$ cat config.mk
export PLATFORM = ihp-sg13g2
export DESIGN_NAME = fetch_sequencer
export DESIGN_NICKNAME = d
export VERILOG_FILES = /design/src/rtl/fetch_sequencer.sv
export SDC_FILE = /design/constraint.sdc
export NUM_CORES = 1
export LEC_CHECK = 0
export BUFFER_PORTS_ARGS = -buffer_cell sg13g2_buf_4
export CAP_MARGIN = 25
export CELL_PAD_IN_SITES_DETAIL_PLACEMENT = 1
export CELL_PAD_IN_SITES_GLOBAL_PLACEMENT = 1
export CORE_MARGIN = 35
export CORE_UTILIZATION = 42
export DETAILED_ROUTE_END_ITERATION = 12
export GPL_ROUTABILITY_DRIVEN = 0
export PLACE_DENSITY = 0.88
export SETUP_SLACK_MARGIN = 0.2
export SYNTH_ARGS = -nofsm -noshare
export SYNTH_HDL_FRONTEND = slang
export SYNTH_SLANG_ARGS = --single-unit
$ cat constraint.sdc
create_clock -name clk -period 2.4 [get_ports clk]
set_clock_uncertainty 0.2 [all_clocks]
set_input_delay 0.48 -clock clk [delete_from_list [all_inputs] [get_ports clk]]
set_output_delay 0.48 -clock clk [all_outputs]
set_load 0.01 [all_outputs]
$ cat src/rtl/fetch_sequencer.sv
// fetch_sequencer
// Program-fetch controller for the 8-bit lab CPU. Owns the program counter,
// drives the combinational instruction-memory address, registers each fetched
// word and offers it to decode through a valid/ready handshake. Supports
// free-run, single-step, jumps on accept, halt requests and end-of-program
// detection (pc >= PROG_LEN).
//
// Ports:
//   clk          rising-edge clock
//   clear        asynchronous active-low reset
//   run          level, continuous fetching while high
//   step         pulse, fetch/issue exactly one instruction
//   halt_req     pulse, stop after the current instruction
//   restart      pulse, leave HALT and reload pc with START_ADDR
//   imem_addr    instruction memory address (= pc)
//   imem_data    instruction word from memory
//   instr        registered instruction to decode
//   instr_valid  instr holds an unaccepted instruction
//   instr_ready  decode accepts instr this cycle
//   jump_valid   qualifies jump_target, sampled only on accept
//   jump_target  next pc when jump_valid on accept
//   pc           current program counter
//   busy         high while fetching or issuing
//   done         high while halted
module fetch_sequencer #(
  parameter int ADDR_W     = 8,
  parameter int DATA_W     = 8,
  parameter int PROG_LEN   = 12,
  parameter int START_ADDR = 0
) (
  input  logic              clk,
  input  logic              clear,
  input  logic              run,
  input  logic              step,
  input  logic              halt_req,
  input  logic              restart,
  output logic [ADDR_W-1:0] imem_addr,
  input  logic [DATA_W-1:0] imem_data,
  output logic [DATA_W-1:0] instr,
  output logic              instr_valid,
  input  logic              instr_ready,
  input  logic              jump_valid,
  input  logic [ADDR_W-1:0] jump_target,
  output logic [ADDR_W-1:0] pc,
  output logic              busy,
  output logic              done
);

  typedef enum logic [2:0] {
    S_IDLE,
    S_FETCH,
    S_ISSUE,
    S_PAUSE,
    S_HALT
  } state_t;

  localparam logic [ADDR_W-1:0] START_PC   = ADDR_W'(START_ADDR);
  localparam logic [31:0]       PROG_LEN_W = 32'(PROG_LEN);

  state_t              state_reg, state_next;
  logic [ADDR_W-1:0]   pc_reg, pc_next;
  logic [DATA_W-1:0]   instr_reg, instr_next;
  logic                valid_reg, valid_next;
  logic                halt_pend_reg, halt_pend_next;
  logic                single_reg, single_next;

  logic [ADDR_W-1:0]   target_pc;
  logic                past_end;

  // Candidate pc for the accept cycle; increment wraps naturally at 2^ADDR_W.
  assign target_pc = jump_valid ? jump_target : pc_reg + ADDR_W'(1);
  // Unsigned compare of the candidate pc against the program length.
  assign past_end  = {{(32-ADDR_W){1'b0}}, target_pc} >= PROG_LEN_W;

  always_ff @(posedge clk or negedge clear) begin
    if (!clear) begin
      state_reg     <= S_IDLE;
      pc_reg        <= START_PC;
      instr_reg     <= '0;
      valid_reg     <= 1'b0;
      halt_pend_reg <= 1'b0;
      single_reg    <= 1'b0;
    end else begin
      state_reg     <= state_next;
      pc_reg        <= pc_next;
      instr_reg     <= instr_next;
      valid_reg     <= valid_next;
      halt_pend_reg <= halt_pend_next;
      single_reg    <= single_next;
    end
  end

  always_comb begin
    state_next     = state_reg;
    pc_next        = pc_reg;
    instr_next     = instr_reg;
    valid_next     = valid_reg;
    halt_pend_next = halt_pend_reg;
    single_next    = single_reg;

    case (state_reg)
      // IDLE and PAUSE react to commands identically; they differ only in
      // how they were entered. halt_req has priority, and run overrides step.
      S_IDLE, S_PAUSE: begin
        if (halt_req) begin
          state_next = S_HALT;
        end else if (run) begin
          state_next  = S_FETCH;
          single_next = 1'b0;
        end else if (step) begin
          state_next  = S_FETCH;
          single_next = 1'b1;
        end
      end

      S_FETCH: begin
        instr_next = imem_data;
        valid_next = 1'b1;
        state_next = S_ISSUE;
        // The word being fetched is still issued; remember the halt for later.
        if (halt_req) halt_pend_next = 1'b1;
      end

      S_ISSUE: begin
        if (instr_ready) begin
          pc_next    = target_pc;
          valid_next = 1'b0;
          if (halt_pend_reg || halt_req || past_end) begin
            state_next  = S_HALT;
            single_next = 1'b0;
          end else if (single_reg || !run) begin
            state_next  = S_PAUSE;
            single_next = 1'b0;
          end else begin
            state_next = S_FETCH;
          end
        end else if (halt_req) begin
          halt_pend_next = 1'b1;
        end
      end

      S_HALT: begin
        if (restart) begin
          state_next     = S_IDLE;
          pc_next        = START_PC;
          halt_pend_next = 1'b0;
          single_next    = 1'b0;
        end
      end

      default: state_next = S_IDLE;
    endcase
  end

  assign imem_addr   = pc_reg;
  assign pc          = pc_reg;
  assign instr       = instr_reg;
  assign instr_valid = valid_reg;
  assign busy        = (state_reg == S_FETCH) || (state_reg == S_ISSUE);
  assign done        = (state_reg == S_HALT);

endmodule
### After elaboration in Yosys (flattened, before gate mapping)

Index checks and enable logic that the tools add are counted.

* add/sub/neg operators: 1
* $mul: 0
* div/mod/pow operators: 0
* order comparisons: 1
* equality and inequality tests: 11
* shift operators: 0
* muxes and demuxes: 25
* bitwise gates (word level): 0
* reduce and logical (&&, ||, !) cells: 16

Operators by type and width (number)
* $mux 8: 3
* $mux 3: 6
* $pmux 8 s2: 1
* $pmux 3 s4: 1
* $mux 1: 10
* $reduce_and 3->1: 3
* $add 8x1->8 const B: 1
* $ge 8x4->1 const B: 1
* $ne 2x2->1 const B: 4
* $eq 3x2->1 const B: 2
* $ne 3x3->1 const B: 2
* $pmux 1 s3: 2
* $reduce_and 6->1: 1
* $reduce_bool 3->1: 2
* $logic_or 1x1->1: 4
* $ne 4x4->1 const B: 1
* $reduce_bool 2->1: 2
* $eq 3x1->1 const B: 1
* $eq 3x3->1 const B: 1
* $logic_not 3->1: 1
* $mux 2: 1
* $pmux 1 s2: 1
* $reduce_and 2->1: 1
* $reduce_or 2->1: 1
* $logic_not 1->1: 1

* flip-flop bits (word level): 22
* latch bits: 0
* memory bits (writable): 0
* ROM bits: 0
* input bits: 24
* output and inout port bits: 27
* memories: 0

### Longest topological paths before layout

Gate-level depths: netlist (run 1).

* word-level depth: 7
* depth in mapped cells: 7

### Least setup slack after synthesis (run 1)

Ideal clock, no wire load.

* path kind: input -> register
* start point: in instr_ready
* end point: reg pc_reg[0], in the netlist imem_addr[0]
* data arrival time: 1.002 ns
* required time: 2.072 ns
* slack: 1.070 ns
* cell stages on the path: 5
* cell sequence: inv_1 or3_1 buf_1 a21o_1 o21ai_1

* word-level cells in the longest chain between the ends: 2

RTL lines
* start, declared: line 41 `input logic instr_ready,`
* $ne 2x2->1 (no line)
* $reduce_and 3->1 (no line)
* end signal, assigned: line 85 `pc_reg <= pc_next;`
* end, declared: line 61 `logic [ADDR_W-1:0] pc_reg, pc_next;`

Every way passes these cells.
A chain may end at the register's enable or synchronous reset.

### Final worst setup path (run 1)

* start point: reg state_reg[1]
* end point: out done

* word-level cells in the longest chain between the ends: 1

RTL lines
* start, declared: line 60 `state_t state_reg, state_next;`
* start signal, assigned: line 84 `state_reg <= state_next;`
* $eq 3x3->1: line 160 `assign done = (state_reg == S_HALT);`
* end, declared: line 46 `output logic done`

Every way passes these cells.

==> key figures, run 1 <==
Status
  – Status: finished, final reports clean

Timing
  – Tmin final: 1.659 ns
  – Pins over their fanout limit: 0
  – Setup TNS: 0 ns
  – Crit share post-route: 0.6914
  – FMAX: about 600 MHz
  – RSZ-0062 raised after global routing: false
  – Fin. max-slew vios: 0
  – Hold Vio Cnt, Final: 0
  – Worst Tran Pin Value: 0.4047 ns
  – Slew margin rel.: 0.8386
  – Setup violators final: 0

Cells and area
  – Fraction of layout cells with a size suffix above 1: 0.2657
  – Synth-to-layout area growth: 30.60%
  – Inserted Diodes: 0
  – Post-layout nets: 231
  – Post-route cell area: 3121 µm²

Clock network
  – Total CTS buffers: 5
  – Post-CTS setup buffer count: 0
  – CTS tree: built
  – Worst-path clk slew: approximately 0.040 ns
  – CTS sink cnt: 22
  – Hold buffers post-CTS: 0
  – CTS H-Tree Depth: 2
  – Worst skew pair latency: 0.19 ns
  – Root buffer cell: buf_4
  – Max Root-Sink Buffers: 2
  – PostCTS Resize Cnt: 0

Logic synthesis
  – Synth unique cells: 25
  – Most frequent cells after synthesis: o21ai_1, dfrbpq_1, nor2_1
  – Syn Std Cell Area: 2390 µm²
  – Seq/Total Area, Yosys: 0.4511
  – Syn nets: 180
  – Count leader, synth: o21ai_1
  – Top FF cell, synth: dfrbpq_1
  – Count of state elements after synthesis: 22
  – Synth area leader: dfrbpq_1
  – Post-Synthesis Cells: 156
  – Syn Area/Cell: 15.32 µm²
  – Ys Warns: 1
  – Synth top area cells: dfrbpq_1, o21ai_1, mux2_1
  – Post-synth top area share: 0.4511

Worst hold path
  – Worst Hold Class: flop to flop
  – Min-delay src: halt_pend_reg

Floorplan
  – DIE AREA: 21150 µm²
  – Num rows: 19
  – DIE WIDTH: between 100 and 150 µm
  – Tapcells: 0
  – Core area: 5412 µm²
  – Vert. Die Dim: 145.4 µm
  – Initial Util: 0.4415
  – # IOs: about 50

GRT
  – Vias in the first global route: 1373
  – Initial antenna violation count: 0
  – First-pass GRT wire length: 9964 µm
  – Largest net degree at the start of global routing: 9
  – Gr usage total: 0.04227
  – GRT overflow: 0

Route
  – DRT Metal2 WL: 3593 µm
  – Routed vias/inst: 6.396
  – Post-DRT Antenna Nets: 0
  – Metal4 routed WL: 93 µm
  – DR DRC count: 0
  – Starting DRT DRC Count: 113
  – Wirelength per Cell: 33.01 µm
  – First-pass DRT Iterations: 4
  – Post-Route WL: 6834 µm
  – DR WL Metal3: 3147 µm
  – Via Count: 1324

Run
  – Max-Cap Viols: 0

Critical path
  – Critical path endpoint category: output pin
  – Slowest-stage cell, CP: dfrbpq_1
  – Crit-path cells: nand2b_1, nor2_1, buf_4
  – Crit-path leading delay family: simple AND/OR/NAND/NOR gates
  – Critical Path AT: 0.98 ns
  – CP Launch Point: state_reg[1]
  – Worst Path Required: 1.72 ns
  – Crit path max fanout: 8
  – CP Launch Type: flop
  – CP Class: flop to output pin
  – Crit path buf inv count: 1
  – CP max stage delay: about 0.24 ns
  – Worst flop-to-flop path startpoint: state_reg[2]

Power
  – Power, Total: ~1600 µW
  – Leakage: 0.1437 µW
  – Worst vdd ir: 0.001718 V
  – Power per standard cell area: 498.7 nW/µm²

Placement
  – Detail Placement HPWL: 5736 µm
  – Port bufs: 50
  – Dpl cell area: roughly 3000 µm²
metal layers:
layer,up-vias,share of wire,track usage
Metal5,-,0,0
Metal1,669,-,-
Metal3,19,0.46,0.06950
Metal2,636,0.53,0.1027
Metal4,0,0.014,0
where the power goes:
| group | internal, µW | switching [µW] |
|---|---|---|
| Clock | 79.2 | 76.8 |
| Sequential | 701 | 87.4 |
| Combinational | 320 | 293 |
layout by cell type, fill, tap and decap left out, types with 4 or more instances in the layout:
cell,netlist,layout
nor3_1,10,10
inv_1,7,9
buf_1,12,9
nor2_1,16,16
buf_4,0,55
nand2_1,7,7
and4_1,6,6
mux2_1,8,8
nand3_1,4,4
o21ai_1,23,23
nand2b_1,5,5
a21oi_1,9,9
dfrbpq_1,22,22
a22oi_1,7,7
worst register-to-register path: stages (launching register included):
cell	delay [ns]
dfrbpq_1	0.21
buf_1	0.18
nand2b_1	0.13
nor2_1	0.04
o21ai_1	0.34
o21ai_1	0.18
o21ai_1	0.07
final cells by class:
class / instances / area, µm²
Multi-Input combinational cell: 112 / 1130
Clock inverter: 2 / 10.89
Sequential cell: 22 / 1078
Inverter: 7 / 38.10
Fill cell: 373 / 2292
Timing Repair Buffer: 59 / 791.1
Clock buffer: 5 / 72.58
final timing paths:
path                       slack (ns)            end  cells after the start
setup / recovery                 0.74           done                      3
hold / removal                   0.09  halt_pend_reg                      2
setup reg to reg                 0.91   imem_addr[3]                      6
hold reg to reg                  0.09  halt_pend_reg                      2
max in group asynchronous        1.40   imem_addr[1]                      2
min in group asynchronous        0.30     single_reg                      1
per-stage QoR:
| stage | cells | setup slack, ns | utilization | hold slack, ns |
|---|---|---|---|---|
| final | 207 | 0.7407 | 0.5766 | 0.09240 |
| after global routing | 207 | 0.6835 | 0.5766 | 0.1159 |
| after CTS | 207 | 0.7281 | 0.5766 | 0.09420 |
| after floorplan | 156 | 1.070 | - | 0.06196 |
| after detailed placement | 200 | 0.7916 | 0.5612 | 0.08126 |
| after global placement | 200 | 0.8690 | 0.5612 | 0.07834 |
cell families after synthesis:
family / count (synthesis) / share of synthesized area
flip-flops: 22 / 0.4511
AO/OA/AOI/OAI: 42 / 0.1700
AND/OR/NAND/NOR: 61 / 0.2362
buffers and inverters: 22 / 0.07594
multiplexers: 8 / 0.06075
XOR/XNOR: 1 / 0.006075
(Power assumes the default switching activity.)
==> run 2, diff against run 1 <==
CORE_UTILIZATION = 39   (was 42)
PLACE_DENSITY = 0.82   (was 0.88)
clock period = 1.6 ns   (was 2.4 ns; I/O delays follow)
==> run 2 against run 1 <==
  * Register-to-register slack got worse by 0.64 ns
  * Total power up 52%
  * Critical path depth grew 4
  * Highest routed layer unchanged
  * Critical path type is now flop to flop
  * Core utilization decreased by 0.61 points
  * Global-route usage is essentially flat
  * Combinational power rose by 52%
  * Sequential cell count is the same
  * Die area rose by 4.0%
  * First-iteration DRC count is 50% lower
  * Largest power group unchanged
==> key figures, run 2 (synthesis results as in run 1) <==
Floorplan
  – Initial Util: 0.4279 (-0.01363)
  – Tapcells: 0 (unchanged)
  – Core area: 5585 µm² (+3.2%)
  – # IOs: 51 (unchanged)
  – DIE WIDTH: 148.3 µm (+2.0%)
  – DIE AREA: 21990 µm² (+4.0%)
  – Vert. Die Dim: 148.3 µm (+2.0%)
  – Num rows: 19 (unchanged)

Critical path
  – Crit path buf inv count: 2 (+1)
  – Crit path max fanout: 7 (-1)
  – Worst Path Required: 1.47 ns (-0.25 ns)
  – R2R Path End: imem_addr[5]
  – Worst r2r path cells: 7 (+1)
  – CP max stage delay: 0.23 ns (about the same)
  – Reg-to-reg slack, setup: 0.27 ns (-0.64 ns)
  – Crit-path leading delay family: simple AND/OR/NAND/NOR gates
  – CP Launch Type: flop
  – Critical path endpoint category: flop
  – Crit-path cells: and4_2, buf_1, buf_1, nand2_1, and4_1, o21ai_1, o21ai_1
  – Slowest-stage cell, CP: dfrbpq_2
  – Crit path to: imem_addr[5]
  – CP Class: flop to flop
  – Critical Path AT: 1.20 ns (+0.22 ns)
  – Worst flop-to-flop path startpoint: imem_addr[2]
  – CP Launch Point: imem_addr[2]
  – Crit path depth: 7 (+4)

Power
  – Part of the power in registers: 0.505 (about the same)
  – Power per standard cell area: 744.6 nW/µm² (+49%)
  – Clk pwr share: 0.103 (+0.003)
  – Switching power: 701.7 µW (+54%)
  – Power Internal: 1671 µW (+52%)
  – Switch share: 0.2958 (+0.002245)
  – Worst vdd ir: 0.006061 V (+250%)
  – Leakage: 0.1510 µW (+5.1%)
  – Combinational power share: 0.392 (about the same)

Timing
  – Worst Tran Pin Value: 0.2546 ns (-0.1501 ns)
  – RSZ-0062 raised after global routing: false
  – Hold Vio Cnt, Final: 0 (unchanged)
  – Pins over their fanout limit: 0 (unchanged)
  – Fin. max-slew vios: 0 (unchanged)
  – Slew margin rel.: 0.8984 (+0.05985)
  – Setup violators final: 0 (unchanged)
  – Setup TNS: 0 ns (unchanged)
  – Tmin final: 1.325 ns
  – FMAX: 754.5 MHz
  – Crit share post-route: 0.8283

Run
  – Max-Cap Viols: 0 (unchanged)

Clock network
  – Total CTS buffers: 5 (unchanged)
  – Worst-path clk slew: 0.05 ns (about the same)
  – Root buffer cell: buf_4
  – CTS H-Tree Depth: 2 (unchanged)
  – Hold buffers post-CTS: 0 (unchanged)
  – CTS tree: built
  – CTS sink cnt: 22 (unchanged)
  – Worst skew pair latency: 0.19 ns (about the same)
  – Max Root-Sink Buffers: 2 (unchanged)

GRT
  – Initial antenna violation count: 0 (unchanged)
  – Gr usage total: 0.04211 (-0.0001665)
  – Largest net degree at the start of global routing: 9 (unchanged)
  – GRT overflow: 0 (unchanged)
  – Vias in the first global route: 1359 (-1.0%)
  – First-pass GRT wire length: 10210 µm (+2.5%)

Cells and area
  – Final core occ: 0.5705 (-0.006101)
  – Post-layout nets: 238 (+3.0%)
  – Fraction of layout cells with a size suffix above 1: 0.2944 (+0.02869)
  – Inserted Diodes: 0 (unchanged)
  – Most frequent cells in the layout: buf_4, o21ai_1, dfrbpq_1
  – Synth-to-layout area growth: 33.33%
  – Most common cell after layout, fill and taps aside: buf_4

Worst hold path
  – Min-delay src: restart
  – Worst Hold Class: input pin to flop

Placement
  – Detail Placement HPWL: 5692 µm (-0.77%)
  – Port bufs: 50 (unchanged)

Route
  – Starting DRT DRC Count: 56 (-50%)
  – Post-Route WL: 6874 µm (+0.59%)
  – DR WL Metal3: 2896 µm (-8.0%)
  – Via Count: 1316 (-0.60%)
  – Wirelength per Cell: 32.12 µm (-2.7%)
  – Post-DRT Antenna Nets: 0 (unchanged)
  – DR DRC count: 0 (unchanged)
  – Metal4 routed WL: 8 µm (-91%)
  – DRT Metal2 WL: 3969 µm (+10%)
  – First-pass DRT Iterations: 4 (unchanged)
  – Routed vias/inst: 6.150 (-3.9%)

Status
  – Status: finished, final reports clean
run 2: changes by cell type in the layout (fill, tap and decap cells not counted):
| cell | before | now |
|---|---|---|
| and4_2 | 0 | 1 |
| and4_1 | 6 | 5 |
| buf_2 | 0 | 2 |
| dfrbpq_1 | 22 | 17 |
| dfrbpq_2 | 0 | 5 |
| buf_1 | 9 | 14 |
run 2: through the flow:
step	area [µm²]	power, µW	instances	setup slack (ns)	hold slack [ns]
2_1_floorplan	2390	1628	156	0.3108	0.06196
3_3_place_gp	3068	2112	204	0.2372	0.08402
5_1_grt	3186	2519	214	0.2008	0.07894
3_5_place_dp	3068	2145	204	0.1862	0.08377
6_report	3186	2373	214	0.2747	0.08205
4_1_cts	3177	2391	214	0.2261	0.07824
run 2: layout make-up:
cell class,instances,area [µm²]
Inverter,7,38.10
Multi-Input combinational cell,112,1132
Sequential cell,22,1087
Clock inverter,2,10.89
Fill cell,381,2399
Timing Repair Buffer,66,845.5
Clock buffer,5,72.58
run 2: what timing repair did:
| item | CTS | global route |
|---|---|---|
| resized for setup | 1 | 5 |
| pin swaps | 1 | 0 |
| endpoints found under the setup margin | 1 | 7 |
| setup buffers | 3 | 0 |
run 2: power groups by stage:
stage | Sequential, µW | Combinational, µW | Clock (µW)
floorplan | 1190 | 434 | 0
global placement | 1190 | 924 | 0
detailed placement | 1200 | 945 | 0
CTS | 1190 | 955 | 248
global route | 1220 | 1030 | 270
finish | 1200 | 930 | 245
run 2: routing by layer:
layer / vias to the layer above / part of all wire / GRT usage
Metal5: - / 0 / 0
Metal4: 0 / 0.0012 / 0
Metal3: 8 / 0.42 / 0.06582
Metal2: 630 / 0.58 / 0.1068
Metal1: 678 / - / -
run 2: how the worst min path moves through the flow:
stage / end / slack [ns] / cells after the start
3_3_place_gp: halt_pend_reg / 0.08 / 2
6_report: halt_pend_reg / 0.08 / 2
2_1_floorplan: halt_pend_reg / 0.06 / 2
4_1_cts: halt_pend_reg / 0.08 / 2
5_1_grt: halt_pend_reg / 0.08 / 2
3_5_place_dp: halt_pend_reg / 0.08 / 2
==> run 3, diff against run 2 <==
CORE_UTILIZATION = 35   (was 39)
PLACE_DENSITY = 0.78   (was 0.82)
clock period = 1.05 ns   (was 1.6 ns; I/O delays follow)
==> run 3 against run 2 <==
  * Clock power grew 68%
  * Sequential cell count did not move
  * Die area increased by 6.0%
  * Critical path type unchanged
  * Wire length is 46% higher
  * The flow now finishes with violations (hold timing, setup timing)
  * First-iteration DRC count grew to 2.7 times the previous value
  * Clock-buffer cell count grew 1
  * Combinational power grew to 3.0 times the previous value
  * Total power rose by 110%
  * Sequential share of layout area down 8.5 points
  * Worst hold slack got worse by 0.10 ns
  * Register-to-register slack lost 0.62 ns
==> key figures, run 3 (synthesis results as in run 1) <==
Clock network
  – Max Root-Sink Buffers: 2 (unchanged)
  – CTS H-Tree Depth: 2 (unchanged)
  – CTS sink cnt: 22 (unchanged)
  – Worst skew pair latency: 0.20 ns (about the same)
  – CTS tree: built
  – Total CTS buffers: 5 (unchanged)
  – Worst-path clk slew: 0.05 ns (about the same)
  – Root buffer cell: buf_4

GRT
  – GRT overflow: 0 (unchanged)
  – Routing usage on Metal4: 0.001496 (+0.001496)
  – GRT busiest layer: Metal2
  – GRT Metal3 Usage: 0.06589 (about the same)
  – Gr usage total: 0.05100 (+0.008890)
  – Initial antenna violation count: 0 (unchanged)
  – Vias in the first global route: 1761 (+30%)
  – First-pass GRT wire length: 13330 µm (+31%)
  – Largest net degree at the start of global routing: 9 (unchanged)
  – Metal2 usage: 0.1451 (+0.03830)

Critical path
  – CP max stage delay: 0.24 ns (about the same)
  – Critical path endpoint category: flop
  – Critical Path AT: 1.25 ns (+0.05 ns)
  – Worst r2r path cells: 7 (unchanged)
  – CP most frequent cell: nand3_1
  – Crit-path cells: and4_2, buf_8, nand3_1, nand3_1, nand3_1, buf_1, o21ai_1
  – Crit-path leading delay family: simple AND/OR/NAND/NOR gates
  – Crit path buf inv count: 2 (unchanged)
  – CP Launch Type: flop
  – CP Class: flop to flop
  – Worst flop-to-flop path startpoint: imem_addr[2]
  – Crit path max fanout: 4 (-3)
  – Worst Path Required: 0.91 ns (-0.56 ns)
  – R2R Path End: state_reg[1]
  – Reg-to-reg slack, setup: -0.35 ns (-0.62 ns)
  – Slowest-stage cell, CP: and4_2

Placement
  – Port bufs: 50 (unchanged)
  – Placed Cells: 240 (+18%)
  – Setup slack at placement: -0.1840 ns (-0.3702 ns)
  – Detail Placement HPWL: 6363 µm (+12%)

Floorplan
  – DIE WIDTH: 152.6 µm (+2.9%)
  – Core area: 6554 µm² (+17%)
  – Initial Util: 0.3646 (-0.06326)
  – # IOs: 51 (unchanged)
  – Num rows: 21 (+2)
  – Tapcells: 0 (unchanged)
  – DIE AREA: 23290 µm² (+6.0%)
  – Vert. Die Dim: 152.6 µm (+2.9%)

Timing
  – Setup TNS: -4.951 ns (-4.951 ns)
  – Pins over their fanout limit: 0 (unchanged)
  – Setup violators final: 29 (+29)
  – Fin. max-slew vios: 0 (unchanged)
  – FMAX: 715.2 MHz (-5.2%)
  – Tmin final: 1.398 ns (+0.07297 ns)
  – RSZ-0062 raised after global routing: true
  – Worst Tran Pin Value: 0.1792 ns (-0.07542 ns)
  – Final worst slack: -0.3483 ns (-0.6230 ns)
  – Hold Vio Cnt, Final: 1 (+1)
  – Hold slack: -0.02058 ns (-0.1026 ns)
  – Crit share post-route: 1.332 (+0.5034)
  – Slew margin rel.: 0.9285 (+0.03008)

Cells and area
  – Sequential Area: 1110 µm² (+2.2%)
  – Post-layout nets: 307 (+29%)
  – Synth-to-layout area growth: 81.09%
  – Most common cell after layout, fill and taps aside: buf_1
  – Fraction of layout cells with a size suffix above 1: 0.4366 (+0.1422)
  – Most frequent cells in the layout: buf_1, buf_8, buf_4
  – Multi-input logic area: 1207 µm² (+6.6%)
  – Inserted Diodes: 0 (unchanged)
  – Final core occ: 0.6603 (+0.08980)
  – Fill count: 438 (+15%)
  – Non-Filler Instances: 284 (+33%)

Status
  – Violated checks: hold timing, setup timing
  – Status: finished with violations

Route
  – DR DRC count: 0 (unchanged)
  – First-pass DRT Iterations: 4 (unchanged)
  – Routed vias/inst: 6.236 (+1.4%)
  – Wirelength per Cell: 35.44 µm (+10%)
  – Starting DRT DRC Count: 153 (+170%)
  – Post-Route WL: 10070 µm (+46%)
  – Post-DRT Antenna Nets: 0 (unchanged)
  – Via Count: 1771 (+35%)

Worst hold path
  – Hold Path Sink: halt_pend_reg
  – Worst Hold Class: input pin to flop
  – Hold Path Depth: 2 (unchanged)
  – Min-delay src: restart

Run
  – Max-Cap Viols: 0 (unchanged)

Power
  – Power Internal: 3562 µW (+110%)
  – Switch share: 0.2984 (+0.002653)
  – Part of the power in registers: 0.365 (-0.140)
  – Clk pwr share: 0.081 (-0.022)
  – Combinational power share: 0.554 (+0.162)
  – Power per standard cell area: 1173 nW/µm² (+58%)
  – Worst vdd ir: 0.006195 V (+2.2%)
  – Switching power: 1515 µW (+120%)
  – Power, Total: 5078 µW (+110%)
  – Leakage: 0.1529 µW (+1.3%)
-- run 3: changes by cell type in the layout (fill, tap and decap cells not counted), moves of 6 or more --
| cell | before | now |
|---|---|---|
| nor2_1 | 16 | 10 |
| buf_1 | 14 | 53 |
| dfrbpq_2 | 5 | 18 |
| nor2_2 | 0 | 6 |
| buf_4 | 55 | 31 |
| buf_2 | 2 | 15 |
| buf_8 | 0 | 42 |
| dfrbpq_1 | 17 | 4 |
-- run 3: worst reg2reg max path, stage delays in order (launching register included) --
cell and delay (ns):
dfrbpq_2 0.21, and4_2 0.24, buf_8 0.10, nand3_1 0.10
nand3_1 0.08, nand3_1 0.12, buf_1 0.10, o21ai_1 0.10
-- run 3: what timing repair did --
action	in CTS	in global routing
cloned	0	0
setup buffers	25	11
pin swaps	19	14
setup endpoints to repair	49	49
hold endpoints to repair	2	4
gates resized for setup	69	25
-- run 3: metrics by stage --
stage          cell area [µm²]  hold WS [ns]
2_1_floorplan             2439       0.06196
6_report                  4327      -0.02058
5_1_grt                   4327      -0.03009
4_1_cts                   4090      -0.01155
3_5_place_dp              3380       0.09393
3_3_place_gp              3380       0.08823
-- run 3: routing by layer --
layer | wire, µm | vias up
Metal5 | 13 | -
Metal4 | 647 | 3
Metal3 | 3558 | 80
Metal2 | 5846 | 862
Metal1 | - | 826
-- run 3: power by group through the flow --
stage | combinational (µW) | sequential [µW] | clock (µW)
finish | 2810 | 1850 | 412
floorplan | 715 | 1840 | 0
global route | 3000 | 1870 | 448
global placement | 1660 | 1760 | 0
detailed placement | 1730 | 1770 | 0
CTS | 2450 | 1830 | 399
-- run 3: cell type report --
cell class | count | share of cell area
clock buffers | 6 | 0.01845
flip-flops and latches | 22 | 0.2566
repair buffers | 135 | 0.4348
multi-input cells | 112 | 0.2788
clock inverters | 2 | 0.002516
inverters | 7 | 0.008805
-- run 3: worst max path at each step --
| stage | depth (start not counted) | endpoint | startpoint | slack (ns) |
|---|---|---|---|---|
| after global routing | 6 | state_reg[1] | imem_addr[2] | -0.39 |
| after floorplan | 6 | state_reg[0] | imem_addr[2] | -0.19 |
| after detailed placement | 6 | state_reg[0] | imem_addr[3] | -0.18 |
| final | 7 | state_reg[1] | imem_addr[2] | -0.35 |
| after CTS | 5 | busy | state_reg[0] | -0.20 |
| after global placement | 5 | state_reg[0] | imem_addr[3] | -0.13 |
